===== src/rtl/scoreboard_pkg.sv =====
// scoreboard_pkg: shared definitions for the scoreboard controller.
//   - state_e    : command FSM state encoding
//   - CNT_W      : width of every counter in the controller
//   - *_DEF      : default parameter values for scoreboard_ctrl / btn_debounce
package scoreboard_pkg;

  localparam int CNT_W = 8;

  localparam int DEBOUNCE_CYCLES_DEF = 4;
  localparam int ERASE_CYCLES_DEF    = 6;
  localparam int REPEAT_CYCLES_DEF   = 16;

  typedef enum logic [1:0] {
    ST_IDLE     = 2'd0,
    ST_ERASE    = 2'd1,
    ST_WAIT_REL = 2'd2
  } state_e;

endpackage


===== src/rtl/btn_debounce.sv =====
// btn_debounce: cleans up one raw push-button.
//   clk     : system clock
//   rst     : asynchronous active-low reset
//   btn_i   : raw asynchronous button, active-high
//   level_o : debounced button level
//   rise_o  : one-cycle strobe, high in the first cycle level_o reads 1
// The debounced level only follows the synchronised input after it has
// disagreed for DEBOUNCE_CYCLES consecutive cycles.
module btn_debounce
  import scoreboard_pkg::*;
#(
  parameter int DEBOUNCE_CYCLES = DEBOUNCE_CYCLES_DEF
) (
  input  logic clk,
  input  logic rst,
  input  logic btn_i,
  output logic level_o,
  output logic rise_o
);

  localparam logic [CNT_W-1:0] DEB_LAST = CNT_W'(DEBOUNCE_CYCLES - 1);

  logic             sync1_d, sync1_q;
  logic             sync2_d, sync2_q;
  logic             level_d, level_q;
  logic             rise_d,  rise_q;
  logic [CNT_W-1:0] cnt_d,   cnt_q;

  always_comb begin
    // Stage: two-flop synchroniser
    sync1_d = btn_i;
    sync2_d = sync1_q;
    // Stage: debounce counter; any agreement restarts the count
    level_d = level_q;
    cnt_d   = '0;
    if (sync2_q != level_q) begin
      if (cnt_q == DEB_LAST) begin
        level_d = sync2_q;
      end else begin
        cnt_d = cnt_q + 1'b1;
      end
    end
    // Stage: rising-edge strobe, aligned with the new level
    rise_d = level_d & ~level_q;
  end

  always_ff @(posedge clk or negedge rst) begin
    if (!rst) begin
      sync1_q <= 1'b0;
      sync2_q <= 1'b0;
      level_q <= 1'b0;
      rise_q  <= 1'b0;
      cnt_q   <= '0;
    end else begin
      sync1_q <= sync1_d;
      sync2_q <= sync2_d;
      level_q <= level_d;
      rise_q  <= rise_d;
      cnt_q   <= cnt_d;
    end
  end

  assign level_o = level_q;
  assign rise_o  = rise_q;

endmodule


===== src/rtl/scoreboard_ctrl.sv =====
// scoreboard_ctrl: turns three bouncing buttons into scoreboard commands.
//   clk         : system clock
//   rst         : asynchronous active-low reset (aborts an erase in progress)
//   btn_inc_i   : raw increment button
//   btn_dec_i   : raw decrement button
//   btn_erase_i : raw erase button
//   inc_o       : one-cycle increment pulse
//   dec_o       : one-cycle decrement pulse
//   erase_o     : erase level, high for exactly ERASE_CYCLES cycles
//   busy_o      : high while the command FSM is outside IDLE
// Optional build macro SCOREBOARD_CTRL_AUTO_REPEAT_EN: a held inc or dec
// button re-issues its pulse every REPEAT_CYCLES cycles while in IDLE.
module scoreboard_ctrl
  import scoreboard_pkg::*;
#(
  parameter int DEBOUNCE_CYCLES = DEBOUNCE_CYCLES_DEF,
  parameter int ERASE_CYCLES    = ERASE_CYCLES_DEF,
  parameter int REPEAT_CYCLES   = REPEAT_CYCLES_DEF
) (
  input  logic clk,
  input  logic rst,
  input  logic btn_inc_i,
  input  logic btn_dec_i,
  input  logic btn_erase_i,
  output logic inc_o,
  output logic dec_o,
  output logic erase_o,
  output logic busy_o
);

  localparam logic [CNT_W-1:0] ERASE_LOAD = CNT_W'(ERASE_CYCLES);
  localparam logic [CNT_W-1:0] ECNT_LAST  = CNT_W'(1);

  logic             lvl_inc, lvl_dec, lvl_erase;
  logic             rise_inc, rise_dec, rise_erase;
  state_e           state_d, state_q;
  logic [CNT_W-1:0] ecnt_d, ecnt_q;
  logic             inc_d, inc_q;
  logic             dec_d, dec_q;
  logic             rep_fire;

  btn_debounce #(.DEBOUNCE_CYCLES(DEBOUNCE_CYCLES)) u_inc (
    .clk(clk), .rst(rst), .btn_i(btn_inc_i), .level_o(lvl_inc), .rise_o(rise_inc)
  );
  btn_debounce #(.DEBOUNCE_CYCLES(DEBOUNCE_CYCLES)) u_dec (
    .clk(clk), .rst(rst), .btn_i(btn_dec_i), .level_o(lvl_dec), .rise_o(rise_dec)
  );
  btn_debounce #(.DEBOUNCE_CYCLES(DEBOUNCE_CYCLES)) u_erase (
    .clk(clk), .rst(rst), .btn_i(btn_erase_i), .level_o(lvl_erase), .rise_o(rise_erase)
  );

`ifdef SCOREBOARD_CTRL_AUTO_REPEAT_EN
  localparam logic [CNT_W-1:0] REP_LAST = CNT_W'(REPEAT_CYCLES - 1);

  logic [CNT_W-1:0] rep_d, rep_q;

  // The counter is held at zero in the cycle of the initial pulse so the
  // first repeat lands exactly REPEAT_CYCLES after it.
  always_comb begin
    rep_d    = '0;
    rep_fire = 1'b0;
    if ((state_q == ST_IDLE) && (lvl_inc ^ lvl_dec) && !(rise_inc || rise_dec)) begin
      if (rep_q == REP_LAST) begin
        rep_fire = 1'b1;
      end else begin
        rep_d = rep_q + 1'b1;
      end
    end
  end

  always_ff @(posedge clk or negedge rst) begin
    if (!rst) begin
      rep_q <= '0;
    end else begin
      rep_q <= rep_d;
    end
  end
`else
  logic unused_repeat;
  assign rep_fire      = 1'b0;
  assign unused_repeat = (REPEAT_CYCLES != 0) ^ lvl_inc ^ lvl_dec;
`endif

  always_comb begin
    state_d = state_q;
    ecnt_d  = ecnt_q;
    inc_d   = 1'b0;
    dec_d   = 1'b0;
    case (state_q)
      ST_IDLE: begin
        if (rise_erase) begin
          state_d = ST_ERASE;
          ecnt_d  = ERASE_LOAD;
        end else if (rise_inc ^ rise_dec) begin
          // Simultaneous inc and dec cancel each other.
          inc_d = rise_inc;
          dec_d = rise_dec;
        end else if (rep_fire) begin
          inc_d = lvl_inc;
          dec_d = lvl_dec;
        end
      end
      ST_ERASE: begin
        ecnt_d = ecnt_q - 1'b1;
        if (ecnt_q == ECNT_LAST) begin
          state_d = ST_WAIT_REL;
        end
      end
      ST_WAIT_REL: begin
        // Hold off until the button is released so it cannot retrigger.
        if (!lvl_erase) begin
          state_d = ST_IDLE;
        end
      end
      default: begin
        state_d = ST_IDLE;
      end
    endcase
  end

  always_ff @(posedge clk or negedge rst) begin
    if (!rst) begin
      state_q <= ST_IDLE;
      ecnt_q  <= '0;
      inc_q   <= 1'b0;
      dec_q   <= 1'b0;
    end else begin
      state_q <= state_d;
      ecnt_q  <= ecnt_d;
      inc_q   <= inc_d;
      dec_q   <= dec_d;
    end
  end

  assign inc_o   = inc_q;
  assign dec_o   = dec_q;
  assign erase_o = (state_q == ST_ERASE);
  assign busy_o  = (state_q != ST_IDLE);

endmodule


===== config.mk =====
export PLATFORM = ihp-sg13g2
export DESIGN_NAME = scoreboard_ctrl
export DESIGN_NICKNAME = d
export VERILOG_FILES = /design/src/rtl/scoreboard_pkg.sv /design/src/rtl/btn_debounce.sv /design/src/rtl/scoreboard_ctrl.sv
export SDC_FILE = /design/constraint.sdc
export NUM_CORES = 1
export LEC_CHECK = 0
export ABC_AREA = 1
export BUFFER_PORTS_ARGS = -buffer_cell sg13g2_buf_4
export CORE_MARGIN = 35
export CORE_UTILIZATION = 50
export DETAILED_ROUTE_END_ITERATION = 8
export PLACE_DENSITY = 0.81
export SYNTH_ARGS = -nofsm -noshare
export SYNTH_HDL_FRONTEND = slang
export SYNTH_SLANG_ARGS = --single-unit

===== constraint.sdc =====
create_clock -name clk -period 0.84 [get_ports clk]
set_input_delay 0.042 -clock clk [delete_from_list [all_inputs] [get_ports clk]]
set_output_delay 0.042 -clock clk [all_outputs]
set_load 0.02 [all_outputs]

; ---- Yosys cells after proc, flatten, opt, wreduce, memory -nomap -nowiden
; Cells that the tools add are included.
[word_totals]
reg_bits = 48
in_bits = 5
out_inout_bits = 4
[op_classes]
addsub = 4
eq_ne = 12
muxes = 24
bitwise_logic = 7
n_reduce_logical = 5
[op_table]
columns = cell, count
row1 = $mux W8, 7
row2 = $add A8 B1 Y8 const B, 3
row3 = $eq A8 B2 Y1 const B, 3
row4 = $pmux W8 S2, 1
row5 = $mux W1, 12
row6 = $eq A8 B1 Y1 const B, 1
row7 = $sub A8 B1 Y8 const B, 1
row8 = $mux W2, 3
row9 = $pmux W2 S3, 1
row10 = $ne A2 B1 Y1 const B, 2
row11 = $reduce_bool A2 Y1, 2
row12 = $and A1 B1 Y1, 3
row13 = $ne A1 B1 Y1, 3
row14 = $not A1 Y1, 3
row15 = $reduce_and A3 Y1, 1
row16 = $eq A2 B1 Y1 const B, 1
row17 = $eq A2 B2 Y1 const B, 1
row18 = $logic_not A2 Y1, 1
row19 = $ne A2 B2 Y1 const B, 1
row20 = $reduce_and A2 Y1, 1
row21 = $xor A1 B1 Y1, 1

; ---- Logic depth before layout (Yosys ltp)
; Gate-level depths: netlist (run 1).
[logic_depth]
word_depth = 4
depth_mapped = 6

; ---- Modules after synthesis
; A second synthesis (run 1) with hierarchy kept.
[hier_totals]
hier_cells = 229
area_unflattened_um2 = 3855.6
[by_module_without_submodules]
columns = mod, instances, cells_each, area_per_inst_um2, seq_area_each_um2
row1 = btn_debounce, 3, 51, 912.6, 587.9
row2 = scoreboard_ctrl, 1, 76, 1117.7, 587.9

; ---- Worst setup path before layout (run 1)
; No wires, ideal clock.
[synth_path]
path_kind = reg2reg
start = register u_dec.cnt_q[0]
end = register u_dec.cnt_q[7]
setup_time_ns = 0.119
arrival_time_ns = 0.708
required_ns = 0.721
slack_ns = 0.013
path_stages_with_launch = 6
n_path_buf = 0
period_less_slack_ns = 0.827
path_cell_list = dfrbpq_1 -> nand3_1 -> nor3_2 -> nand3_1 -> nand2b_2 -> nor2b_2
[synth_between]
elab_chain_cells = 3
[synth_rtl]
columns = item, line_no
row1 = from (decl), btn_debounce.sv:27  ; logic [CNT_W-1:0] cnt_d, cnt_q;
row2 = from (signal assigned), btn_debounce.sv:59  ; cnt_q <= cnt_d;
row3 = $add A8 B1 Y8 / $eq A8 B2 Y1 (equally long branches), "btn_debounce.sv:40, btn_debounce.sv:37"
row4 = $mux W8 *, btn_debounce.sv:37  ; if (cnt_q == DEB_LAST) begin
row5 = $mux W8 *, btn_debounce.sv:36  ; if (sync2_q != level_q) begin
row6 = net u_dec.cnt_d[7], btn_debounce.sv:27
; Mark *: on every way through the listed nets, which the timed path passes. The rest lies on a longest branch.
; A chain may end at the register's enable or synchronous reset.

; ---- Worst setup path in the final report (run 1)
[layout_path]
start = register u_erase.cnt_q[0]
end = register u_erase.cnt_q[7]
[layout_between]
elab_chain_cells = 3
[layout_rtl]
columns = item, line_no
row1 = from (decl), btn_debounce.sv:27
row2 = from (signal assigned), btn_debounce.sv:59
row3 = $add A8 B1 Y8 / $eq A8 B2 Y1 (equally long branches), "btn_debounce.sv:40, btn_debounce.sv:37"
row4 = $mux W8 *, btn_debounce.sv:37
row5 = $mux W8 *, btn_debounce.sv:36
row6 = net u_erase.cnt_d[7], btn_debounce.sv:27
; Marked as above.

==> results of run 1 <==
==> cells by family (layout without fill, tap and decap cells) <==
| logic type | count (synthesis) | in the layout | synth area share |
|---|---|---|---|
| and+or+nand+nor | 114 | 114 | 0.271 |
| xor gates and xnor gates | 3 | 3 | 0.0117 |
| DFF | 48 | 48 | 0.629 |
| AOI/OAI and AO/OA | 14 | 14 | 0.0345 |
| buffers and inverters | 37 | 115 | 0.0539 |
==> final cells by class <==
cell class / count / area (µm²)
clock buffer: 9 / 131
fill: 343 / 2490
inverter: 37 / 209
multi-input combinational: 131 / 1320
sequential: 48 / 2380
timing repair buffer: 69 / 657
==> critical path, stage by stage (launching register included) <==
cell and delay (ns):
dfrbpq_2 0.20, nand3_1 0.11, buf_1 0.10, nor3_2 0.11
nand3_1 0.13, nand2_1 0.07, nor2b_2 0.11
==> power groups by stage <==
stage / logic [mW] / registers, mW / clock network, mW
final: 1.39 / 3.98 / 0.867
after global routing: 1.55 / 4.01 / 0.976
after CTS: 1.11 / 3.94 / 0.888
after detailed placement: 1.03 / 3.97 / 0
after global placement: 1.01 / 3.95 / 0
after floorplan: 0.655 / 3.94 / 0
==> synthesized netlist by cell type <==
cell,n
nand2_1,23
o21ai_1,11
nand2b_1,4
nor2_1,28
nor2_2,2
nand3_1,12
a21oi_1,2
nor4_1,8
nor2b_2,3
nand4_1,8
and2_1,1
dfrbpq_1,48
nor2b_1,5
nor3_1,16
nor3_2,3
inv_1,37
nand2b_2,1
xnor2_1,3
a22oi_1,1
==> final timing paths <==
path | from | to | slack (ns) | cells past startpoint
setup / recovery | u_erase.cnt_q[0] | u_erase.cnt_q[7] | -0.1 | 6
hold / removal | rst | u_inc.cnt_q[4] | 0.02 | 1
setup reg to reg | u_erase.cnt_q[0] | u_erase.cnt_q[7] | -0.1 | 6
hold reg to reg | u_inc.sync1_q | u_inc.sync2_q | 0.20 | 0
max in group asynchronous | rst | u_erase.sync1_q | 0.52 | 2
min in group clk | u_inc.sync1_q | u_inc.sync2_q | 0.20 | 0
==> per-layer routing <==
| metal | up-vias | wire [µm] | GRT usage | share of wire |
|---|---|---|---|---|
| Metal1 | 897 | - | - | - |
| Metal2 | 776 | 3300 | 0.0793 | 0.55 |
| Metal3 | 57 | 2470 | 0.0502 | 0.41 |
| Metal4 | 2 | 242 | 0 | 0.040 |
| Metal5 | - | 10 | 0 | 0.0017 |
==> through the flow <==
stage	utilization	total power, mW
floorplan	-	4.60
global placement	0.568	4.96
detailed placement	0.568	5.00
CTS	0.604	5.94
global route	0.653	6.53
finish	0.653	6.24
==> cell usage in the layout, fill, tap and decap left out, types with 4 or more instances in the layout <==
cell,instances
buf_2,12
nor3_1,11
dfrbpq_2,13
nor3_2,8
o21ai_1,11
nand3_1,12
dfrbpq_1,35
buf_4,17
nand2_1,20
buf_1,43
nor2_2,9
inv_2,4
nand4_1,8
inv_1,33
nor4_2,5
nand2b_1,4
nor2b_2,5
nor2_1,21
==> sequential cells by signal, indices dropped and copies added (netlist names), 2 cells and up <==
name / count
ecnt_q: 8
u_dec.cnt_q: 8
u_erase.cnt_q: 8
u_inc.cnt_q: 8
state_q: 2
==> timing repair <==
item,4_1_cts,5_1_grt
hold buffers,3,0
endpoints found under the setup margin,6,28
gates resized for setup,7,44
setup buffers,8,24
hold endpoints to repair,3,0
pin swaps,4,15
==> summary.txt, run 1 <==
Drt
  • Detail-routed via count per cell: ~5.9
  • Drt first-iter violations: about 180
  • Antenna Violating Nets Remaining: 0
  • Routed WL per cell: just over 20 µm
  • Routed wire length: between 6000 and 7000 µm
  • First-pass detailed-route iteration total: 4
  • Via count: roughly 1700
  • DRC: 0

STA
  • Setup TNS: -0.416 ns
  • Min Clock Period, post-route: about 0.94 ns
  • Setup WS post-layout: -0.0971 ns
  • Unrepaired setup endpoints after global routing: true
  • Fmax: 1070 MHz
  • Worst hold slack: 0.0213 ns
  • Fin. max-slew vios: 0
  • Hold Violations, Final: 0
  • Final setup viols: 11
  • Worst-margin pin slew: around 0.33 ns
  • Max-fanout violation count: 0
  • Skew final: roughly 0.006 ns
  • Slew headroom: 0.870
  • Tcrit/Tclk final: 1.12

Yosys
  • Seq/Total Area, Yosys: 0.629
  • Ys Warns: 1
  • Flops & latches, synth: 48
  • Library cells used by synthesis: 19
  • Cell taking the most area after synthesis: dfrbpq_1
  • Avg Inst Size Synth: roughly 17 µm²
  • Syn Inst Count: ~220
  • Top-area cell type share of the netlist area: 0.629
  • Synthesized net count: 221
  • Synth area leaders: dfrbpq_1 63%, nor2_1 5.4%, inv_1 5.4%
  • Synth Cell Area: about 3700 µm²

Outcome
  • Status: complete, but fails checks
  • Violated checks: setup timing

CTS
  • CTS Buf Count: 9
  • CTS max path bufs: 2
  • Worst-skew pair later-pin latency: about 0.23 ns
  • Root Driver: buf_4
  • # clock sinks: 48
  • H-tree Lvls: 3
  • Clock-pin slew on the worst setup and hold paths: 0.05 ns
  • CTS tree: built

Place
  • HPWL Detailed: between 3000 and 4000 µm
  • Gpl congestion: 0.483
  • Placed cell area: between 4000 and 5000 µm²
  • DP Cell Count: 250
  • Port Buf Inserts: 8
  • Post-Place Worst Slack: -0.0383 ns

Power
  • Clock power frac: 0.139
  • Cell area power density: between 1000 and 1500 nW/µm²
  • Flop pwr share: 0.637
  • Cell Int Power: between 4 and 5 mW
  • Psw: ~1.4 mW
  • Leakage: about 180 nW
  • Sw Ratio: 0.230
  • Comb power frac: 0.224
  • Peak supply drop: approximately 12000 µV

Global route
  • First-pass GRT wire length: 8940 µm
  • Initial antenna violation count: 0
  • Total GRT Usage: 0.0316
  • Vias in the first global route: around 1600
  • Largest net degree at the start of global routing: 9
  • GRT Residual Overflow: 0

Die
  • Core area: between 7000 and 8000 µm²
  • FP Rows: 22
  • IO Pins: 9
  • Die ar.: between 20000 and 25000 µm²
  • Initial Util: 0.520
  • Tap Count: 0
  • DIE HEIGHT: around 160 µm
  • Chip width: roughly 160 µm

Cells and area
  • Share of layout cells above drive strength 1: 0.276
  • Area growth, synth to finish: 25.5%
  • Ant diodes: 0
  • Final Non-Filler Cells: just under 300
  • # nets final: 301
  • Final Instance Area: about 4700 µm²

Critical path
  • Worst Path Max Fanout: 3
  • CP Data Arrival Time: about 1.1 ns
  • Crit end category: flop
  • CP Class: flop to flop
  • Worst EP required: 0.95 ns
  • Worst setup SP type: flop

Run
  • Max Cap Violations: 0

Worst hold path
  • Worst hold path class: primary input to asynchronous set/reset pin
No activity file was read; power rests on OpenSTA's default activity.
==> run 2, diff against run 1 <==
BUFFER_PORTS_ARGS = -buffer_cell sg13g2_buf_2   (was -buffer_cell sg13g2_buf_4)
==> summary.txt, run 2 (synthesized netlist as in run 1, its figures left out) <==
Critical path
  • CP Buf/Inv Count: 2 (was 1)
  • CP Data Arrival Time: 1.06 ns (was 1.05 ns)
  • Crit-path leading delay family: simple AND/OR/NAND/NOR gates (unchanged)
  • Critical path depth: 6 (unchanged)
  • Slowest CP cell: dfrbpq_2 (unchanged)
  • Most frequent CP cell: buf_1 (was nand3_1)
  • CP Class: flop to flop (unchanged)
  • Worst Path Max Fanout: 4 (was 3)
  • Worst EP required: 0.95 ns (about the same)
  • Worst setup SP type: flop (unchanged)
  • Crit end category: flop (unchanged)
  • CP Cell Sequence: nand3_1 > buf_1 > buf_1 > nor4_2 > o21ai_1 > nor2b_1 (was nand3_1 > buf_1 > nor3_2 > nand3_1 > nand2_1 > nor2b_2)
  • FF-to-FF path depth: 6 (unchanged)
  • CP peak stage delay: 0.20 ns (about the same)

Die
  • DIE HEIGHT: 156 µm (unchanged)
  • Initial Util: 0.520 (unchanged)
  • Chip width: 156 µm (unchanged)
  • Tap Count: 0 (unchanged)
  • Die ar.: 24500 µm² (unchanged)
  • IO Pins: 9 (unchanged)
  • Core area: 7190 µm² (unchanged)
  • FP Rows: 22 (unchanged)

Place
  • Placed cell area: 3990 µm² (was 4080 µm²)
  • HPWL Detailed: 3860 µm (was 3710 µm)
  • Gpl congestion: 0.481 (was 0.483)
  • Port Buf Inserts: 8 (unchanged)

CTS
  • Clock-pin slew on the worst setup and hold paths: 0.04 ns (was 0.05 ns)
  • CTS max path bufs: 2 (unchanged)
  • CTS Buf Count: 9 (unchanged)
  • Root Driver: buf_4 (unchanged)
  • Worst-skew pair later-pin latency: 0.23 ns (about the same)
  • H-tree Lvls: 3 (unchanged)
  • CTS tree: built (unchanged)
  • # clock sinks: 48 (unchanged)

Run
  • Max Cap Violations: 0 (unchanged)

STA
  • Worst-margin pin slew: 0.365 ns (was 0.325 ns)
  • Hold Violations, Final: 0 (unchanged)
  • Unrepaired setup endpoints after global routing: true (unchanged)
  • Final setup viols: 14 (was 11)
  • Fmax: 1050 MHz (was 1070 MHz)
  • Max-fanout violation count: 0 (unchanged)
  • Tcrit/Tclk final: 1.13 (was 1.12)
  • Worst hold slack: 0.132 ns (was 0.0213 ns)
  • Skew final: 0.00465 ns (was 0.00604 ns)
  • Min Clock Period, post-route: 0.949 ns (was 0.937 ns)
  • Fin. max-slew vios: 0 (unchanged)
  • Slew headroom: 0.855 (was 0.870)
  • Setup WS post-layout: -0.109 ns (was -0.0971 ns)

Drt
  • Routed WL per cell: 21.7 µm (was 20.5 µm)
  • Routed wire length: 6160 µm (was 6020 µm)
  • Via count: 1689 (was 1732)
  • Routed wl Metal4: 189 µm (was 242 µm)
  • DRC: 0 (unchanged)
  • Drt first-iter violations: 95 (was 183)
  • Antenna Violating Nets Remaining: 0 (unchanged)
  • Routed Metal2 length: 3510 µm (was 3300 µm)
  • First-pass detailed-route iteration total: 4 (unchanged)
  • DR WL Metal3: 2460 µm (was 2470 µm)
  • Detail-routed via count per cell: 5.95 (was 5.89)

Power
  • Peak supply drop: 6020 µV (was 11600 µV)
  • Leakage: 187 nW (was 185 nW)
  • Cell area power density: 1340 nW/µm² (was 1330 nW/µm²)

Global route
  • GRT Residual Overflow: 0 (unchanged)
  • Initial antenna violation count: 0 (unchanged)
  • Vias in the first global route: 1601 (was 1581)
  • Largest net degree at the start of global routing: 9 (unchanged)
  • Total GRT Usage: 0.0327 (was 0.0316)
  • First-pass GRT wire length: 9250 µm (was 8940 µm)

Worst hold path
  • Worst hold path class: primary input to asynchronous set/reset pin (unchanged)

Cells and area
  • Share of layout cells above drive strength 1: 0.313 (was 0.276)
  • Area growth, synth to finish: 23.2% (was 25.5%)
  • Commonest non-fill, non-tap cell in the layout: dfrbpq_1 (was buf_1)
  • Utilization after layout: 0.641 (was 0.653)
  • # nets final: 291 (was 301)
  • Final Instance Area: 4600 µm² (was 4690 µm²)
  • Ant diodes: 0 (unchanged)
  • Commonest non-fill, non-tap cells in the layout: 39 x dfrbpq_1, 31 x inv_1, 30 x buf_1 (was 43 x buf_1, 35 x dfrbpq_1, 33 x inv_1)

Outcome
  • Violated checks: setup timing (unchanged)
  • Status: complete, but fails checks (unchanged)
run 2: changes by cell type in the layout (fill, tap and decap cells not counted), sizes merged:
cell | previous run | this run
buf | 75 | 65
run 2: metrics by stage:
step	TNS [ns]	setup WS [ns]	power (mW)	instances
2_1_floorplan	0	0.0129	4.60	216
3_3_place_gp	0	0.00684	4.91	247
3_5_place_dp	-0.0530	-0.0178	4.97	247
4_1_cts	-0.0616	-0.0213	5.91	269
5_1_grt	-1.39	-0.156	6.44	284
6_report	-0.359	-0.109	6.17	284
run 2: repair_timing:
action | 4_1_cts | 5_1_grt
setup endpoints to repair | 10 | 30
pin swaps | 7 | 15
setup buffers | 10 | 17
hold buffers | 3 | 0
hold endpoints to repair | 3 | 0
resized for setup | 9 | 50
run 2: final timing paths:
path	startpoint	to	slack [ns]
max	u_inc.cnt_q[0]	u_inc.cnt_q[6]	-0.11
min	rst	u_inc.cnt_q[7]	0.13
max reg2reg	u_inc.cnt_q[0]	u_inc.cnt_q[6]	-0.11
min reg2reg	u_inc.sync1_q	u_inc.sync2_q	0.20
max in group asynchronous	rst	u_erase.cnt_q[1]	0.49
min in group clk	u_inc.sync1_q	u_inc.sync2_q	0.20
run 2: cell type report:
type	instances	area [µm²]
Multi-Input combinational cell	131	1370
Timing Repair Buffer	59	523
Inverter	37	212
Fill cell	352	2580
Sequential cell	48	2370
Clock buffer	9	131
run 2: metal layers:
metal	global-route usage	share of wire	vias to the layer above
Metal1	-	-	882
Metal2	0.0868	0.57	760
Metal3	0.0480	0.40	47
Metal4	0	0.031	0
Metal5	0	0	-
run 2: where the power goes:
| group | switching (mW) | internal (mW) |
|---|---|---|
| Combinational | 0.789 | 0.574 |
| Clock | 0.457 | 0.394 |
| Sequential | 0.198 | 3.76 |
| Total | 1.44 | 4.73 |
==> run 3, diff against run 2 <==
CELL_PAD_IN_SITES_DETAIL_PLACEMENT = 2   (was default)
CELL_PAD_IN_SITES_GLOBAL_PLACEMENT = 2   (was default)
CORE_UTILIZATION = 37   (was 50)
PLACE_DENSITY = 0.85   (was 0.81)
REMOVE_ABC_BUFFERS = 1   (was default)
==> summary.txt, run 3 (synthesized netlist as in run 1, its figures left out) <==
Cells and area
  • Share of layout cells above drive strength 1: 0.327 (was 0.313)
  • Commonest non-fill, non-tap cells in the layout: 59 x buf_1, 37 x dfrbpq_1, 28 x inv_1 (was 39 x dfrbpq_1, 31 x inv_1, 30 x buf_1)
  • Fillers: 588 (was 352)
  • # nets final: 325 (was 291)
  • Final Non-Filler Cells: 318 (was 284)
  • Area growth, synth to finish: 32.8% (was 23.2%)
  • Utilization after layout: 0.523 (was 0.641)
  • Commonest non-fill, non-tap cell in the layout: buf_1 (was dfrbpq_1)
  • Final Instance Area: 4960 µm² (was 4600 µm²)
  • Ant diodes: 0 (unchanged)

CTS
  • H-tree Lvls: 3 (unchanged)
  • CTS tree: built (unchanged)
  • Root Driver: buf_4 (unchanged)
  • CTS max path bufs: 2 (unchanged)
  • Clock-pin slew on the worst setup and hold paths: 0.05 ns (was 0.04 ns)
  • CTS Buf Count: 9 (unchanged)
  • # clock sinks: 48 (unchanged)
  • Worst-skew pair later-pin latency: 0.23 ns (about the same)

Worst hold path
  • Worst hold path class: primary input to asynchronous set/reset pin (unchanged)

Place
  • DP Cell Count: 265 (was 247)
  • Port Buf Inserts: 8 (unchanged)
  • Post-Place Worst Slack: -0.0768 ns (was -0.0178 ns)
  • Placed cell area: 4140 µm² (was 3990 µm²)
  • HPWL Detailed: 4840 µm (was 3860 µm)
  • Gpl congestion: 0.480 (was 0.481)

STA
  • Skew final: 0.00841 ns (was 0.00465 ns)
  • Fmax: 1080 MHz (was 1050 MHz)
  • Setup TNS: -0.547 ns (was -0.359 ns)
  • Worst hold slack: 0.122 ns (was 0.132 ns)
  • Fin. max-slew vios: 0 (unchanged)
  • Tcrit/Tclk final: 1.11 (was 1.13)
  • Hold Violations, Final: 0 (unchanged)
  • Final setup viols: 16 (was 14)
  • Max-fanout violation count: 0 (unchanged)
  • Worst-margin pin slew: 0.223 ns (was 0.365 ns)
  • Slew headroom: 0.911 (was 0.855)
  • Unrepaired setup endpoints after global routing: true (unchanged)
  • Setup WS post-layout: -0.0887 ns (was -0.109 ns)
  • Min Clock Period, post-route: 0.929 ns (was 0.949 ns)

Global route
  • Metal4 global-route usage: 0 (unchanged)
  • Initial antenna violation count: 0 (unchanged)
  • GRT Metal2 Usage: 0.0871 (was 0.0868)
  • Gr busiest metal: Metal2 (unchanged)
  • Total GRT Usage: 0.0332 (was 0.0327)
  • GRT Metal3 Usage: 0.0496 (was 0.0480)
  • GRT Residual Overflow: 0 (unchanged)
  • Vias in the first global route: 1840 (was 1601)
  • Largest net degree at the start of global routing: 9 (unchanged)
  • First-pass GRT wire length: 11200 µm (was 9250 µm)

Die
  • IO Pins: 9 (unchanged)
  • Chip width: 171 µm (was 156 µm)
  • FP Rows: 25 (was 22)
  • Tap Count: 0 (unchanged)
  • DIE HEIGHT: 171 µm (was 156 µm)
  • Die ar.: 29100 µm² (was 24500 µm²)
  • Initial Util: 0.394 (was 0.520)
  • Core area: 9480 µm² (was 7190 µm²)

Power
  • Cell area power density: 1330 nW/µm² (was 1340 nW/µm²)
  • Leakage: 305 nW (was 187 nW)
  • Total Power: 6.61 mW (was 6.17 mW)
  • Peak supply drop: 13200 µV (was 6020 µV)

Critical path
  • Worst EP required: 0.95 ns (about the same)
  • Worst setup SP type: flop (unchanged)
  • Crit end category: flop (unchanged)
  • CP Data Arrival Time: 1.04 ns (was 1.06 ns)
  • CP Class: flop to flop (unchanged)
  • Worst Path Max Fanout: 3 (was 4)

Drt
  • Via count: 1789 (was 1689)
  • Detail-routed via count per cell: 5.63 (was 5.95)
  • Routed WL per cell: 25.3 µm (was 21.7 µm)
  • DRC: 0 (unchanged)
  • First-pass detailed-route iteration total: 3 (was 4)
  • Routed wire length: 8030 µm (was 6160 µm)
  • Antenna Violating Nets Remaining: 0 (unchanged)
  • Drt first-iter violations: 86 (was 95)

Outcome
  • Status: complete, but fails checks (unchanged)
  • Violated checks: setup timing (unchanged)

Run
  • Max Cap Violations: 0 (unchanged)
## run 3: cell types whose count changed in the layout (fill, tap and decap cells not counted), moves of 3 or more
cell,delta
buf_1,+29
buf_8,+4
inv_4,+4
inv_1,-3
## run 3: path summary, 6_finish.rpt
kind	start	to	slack [ns]	cells past startpoint
max reg2reg	u_inc.cnt_q[1]	u_inc.cnt_q[6]	-0.09	5
max in group asynchronous	rst	u_erase.level_o	0.25	4
max	u_inc.cnt_q[1]	u_inc.cnt_q[6]	-0.09	5
min	rst	u_inc.cnt_q[5]	0.12	3
min in group clk	u_inc.sync1_q	u_inc.sync2_q	0.20	0
min reg2reg	u_inc.sync1_q	u_inc.sync2_q	0.20	0
## run 3: what timing repair did
action,CTS,global route
pin swaps,13,31
hold endpoints to repair,3,0
endpoints found under the setup margin,21,33
cloned,0,0
setup buffers,13,29
hold buffers,3,0
gates resized for setup,20,59
## run 3: power by group
| group | switching (mW) | internal [mW] |
|---|---|---|
| Clock | 0.487 | 0.394 |
| Sequential | 0.228 | 3.77 |
| Combinational | 0.938 | 0.789 |
## run 3: final cells by class
type	instances	area (µm²)	area share
Clock buffer	9	131	0.0263
Inverter	37	232	0.0468
Multi-Input combinational cell	131	1390	0.279
Sequential cell	48	2370	0.478
Timing Repair Buffer	93	842	0.170
## run 3: worst max-delay path, cell delays in order (launching register included)
cell and delay, ns:
dfrbpq_2 0.20, nand3_1 0.13, buf_2 0.12, nor4_2 0.15, o21ai_1 0.13, nor2b_1 0.07
## run 3: routing by layer
metal	up-vias	wire, µm	part of all wire
Metal5	-	0	0
Metal2	827	4900	0.61
Metal1	954	-	-
Metal3	8	3080	0.38
Metal4	0	46	0.0057
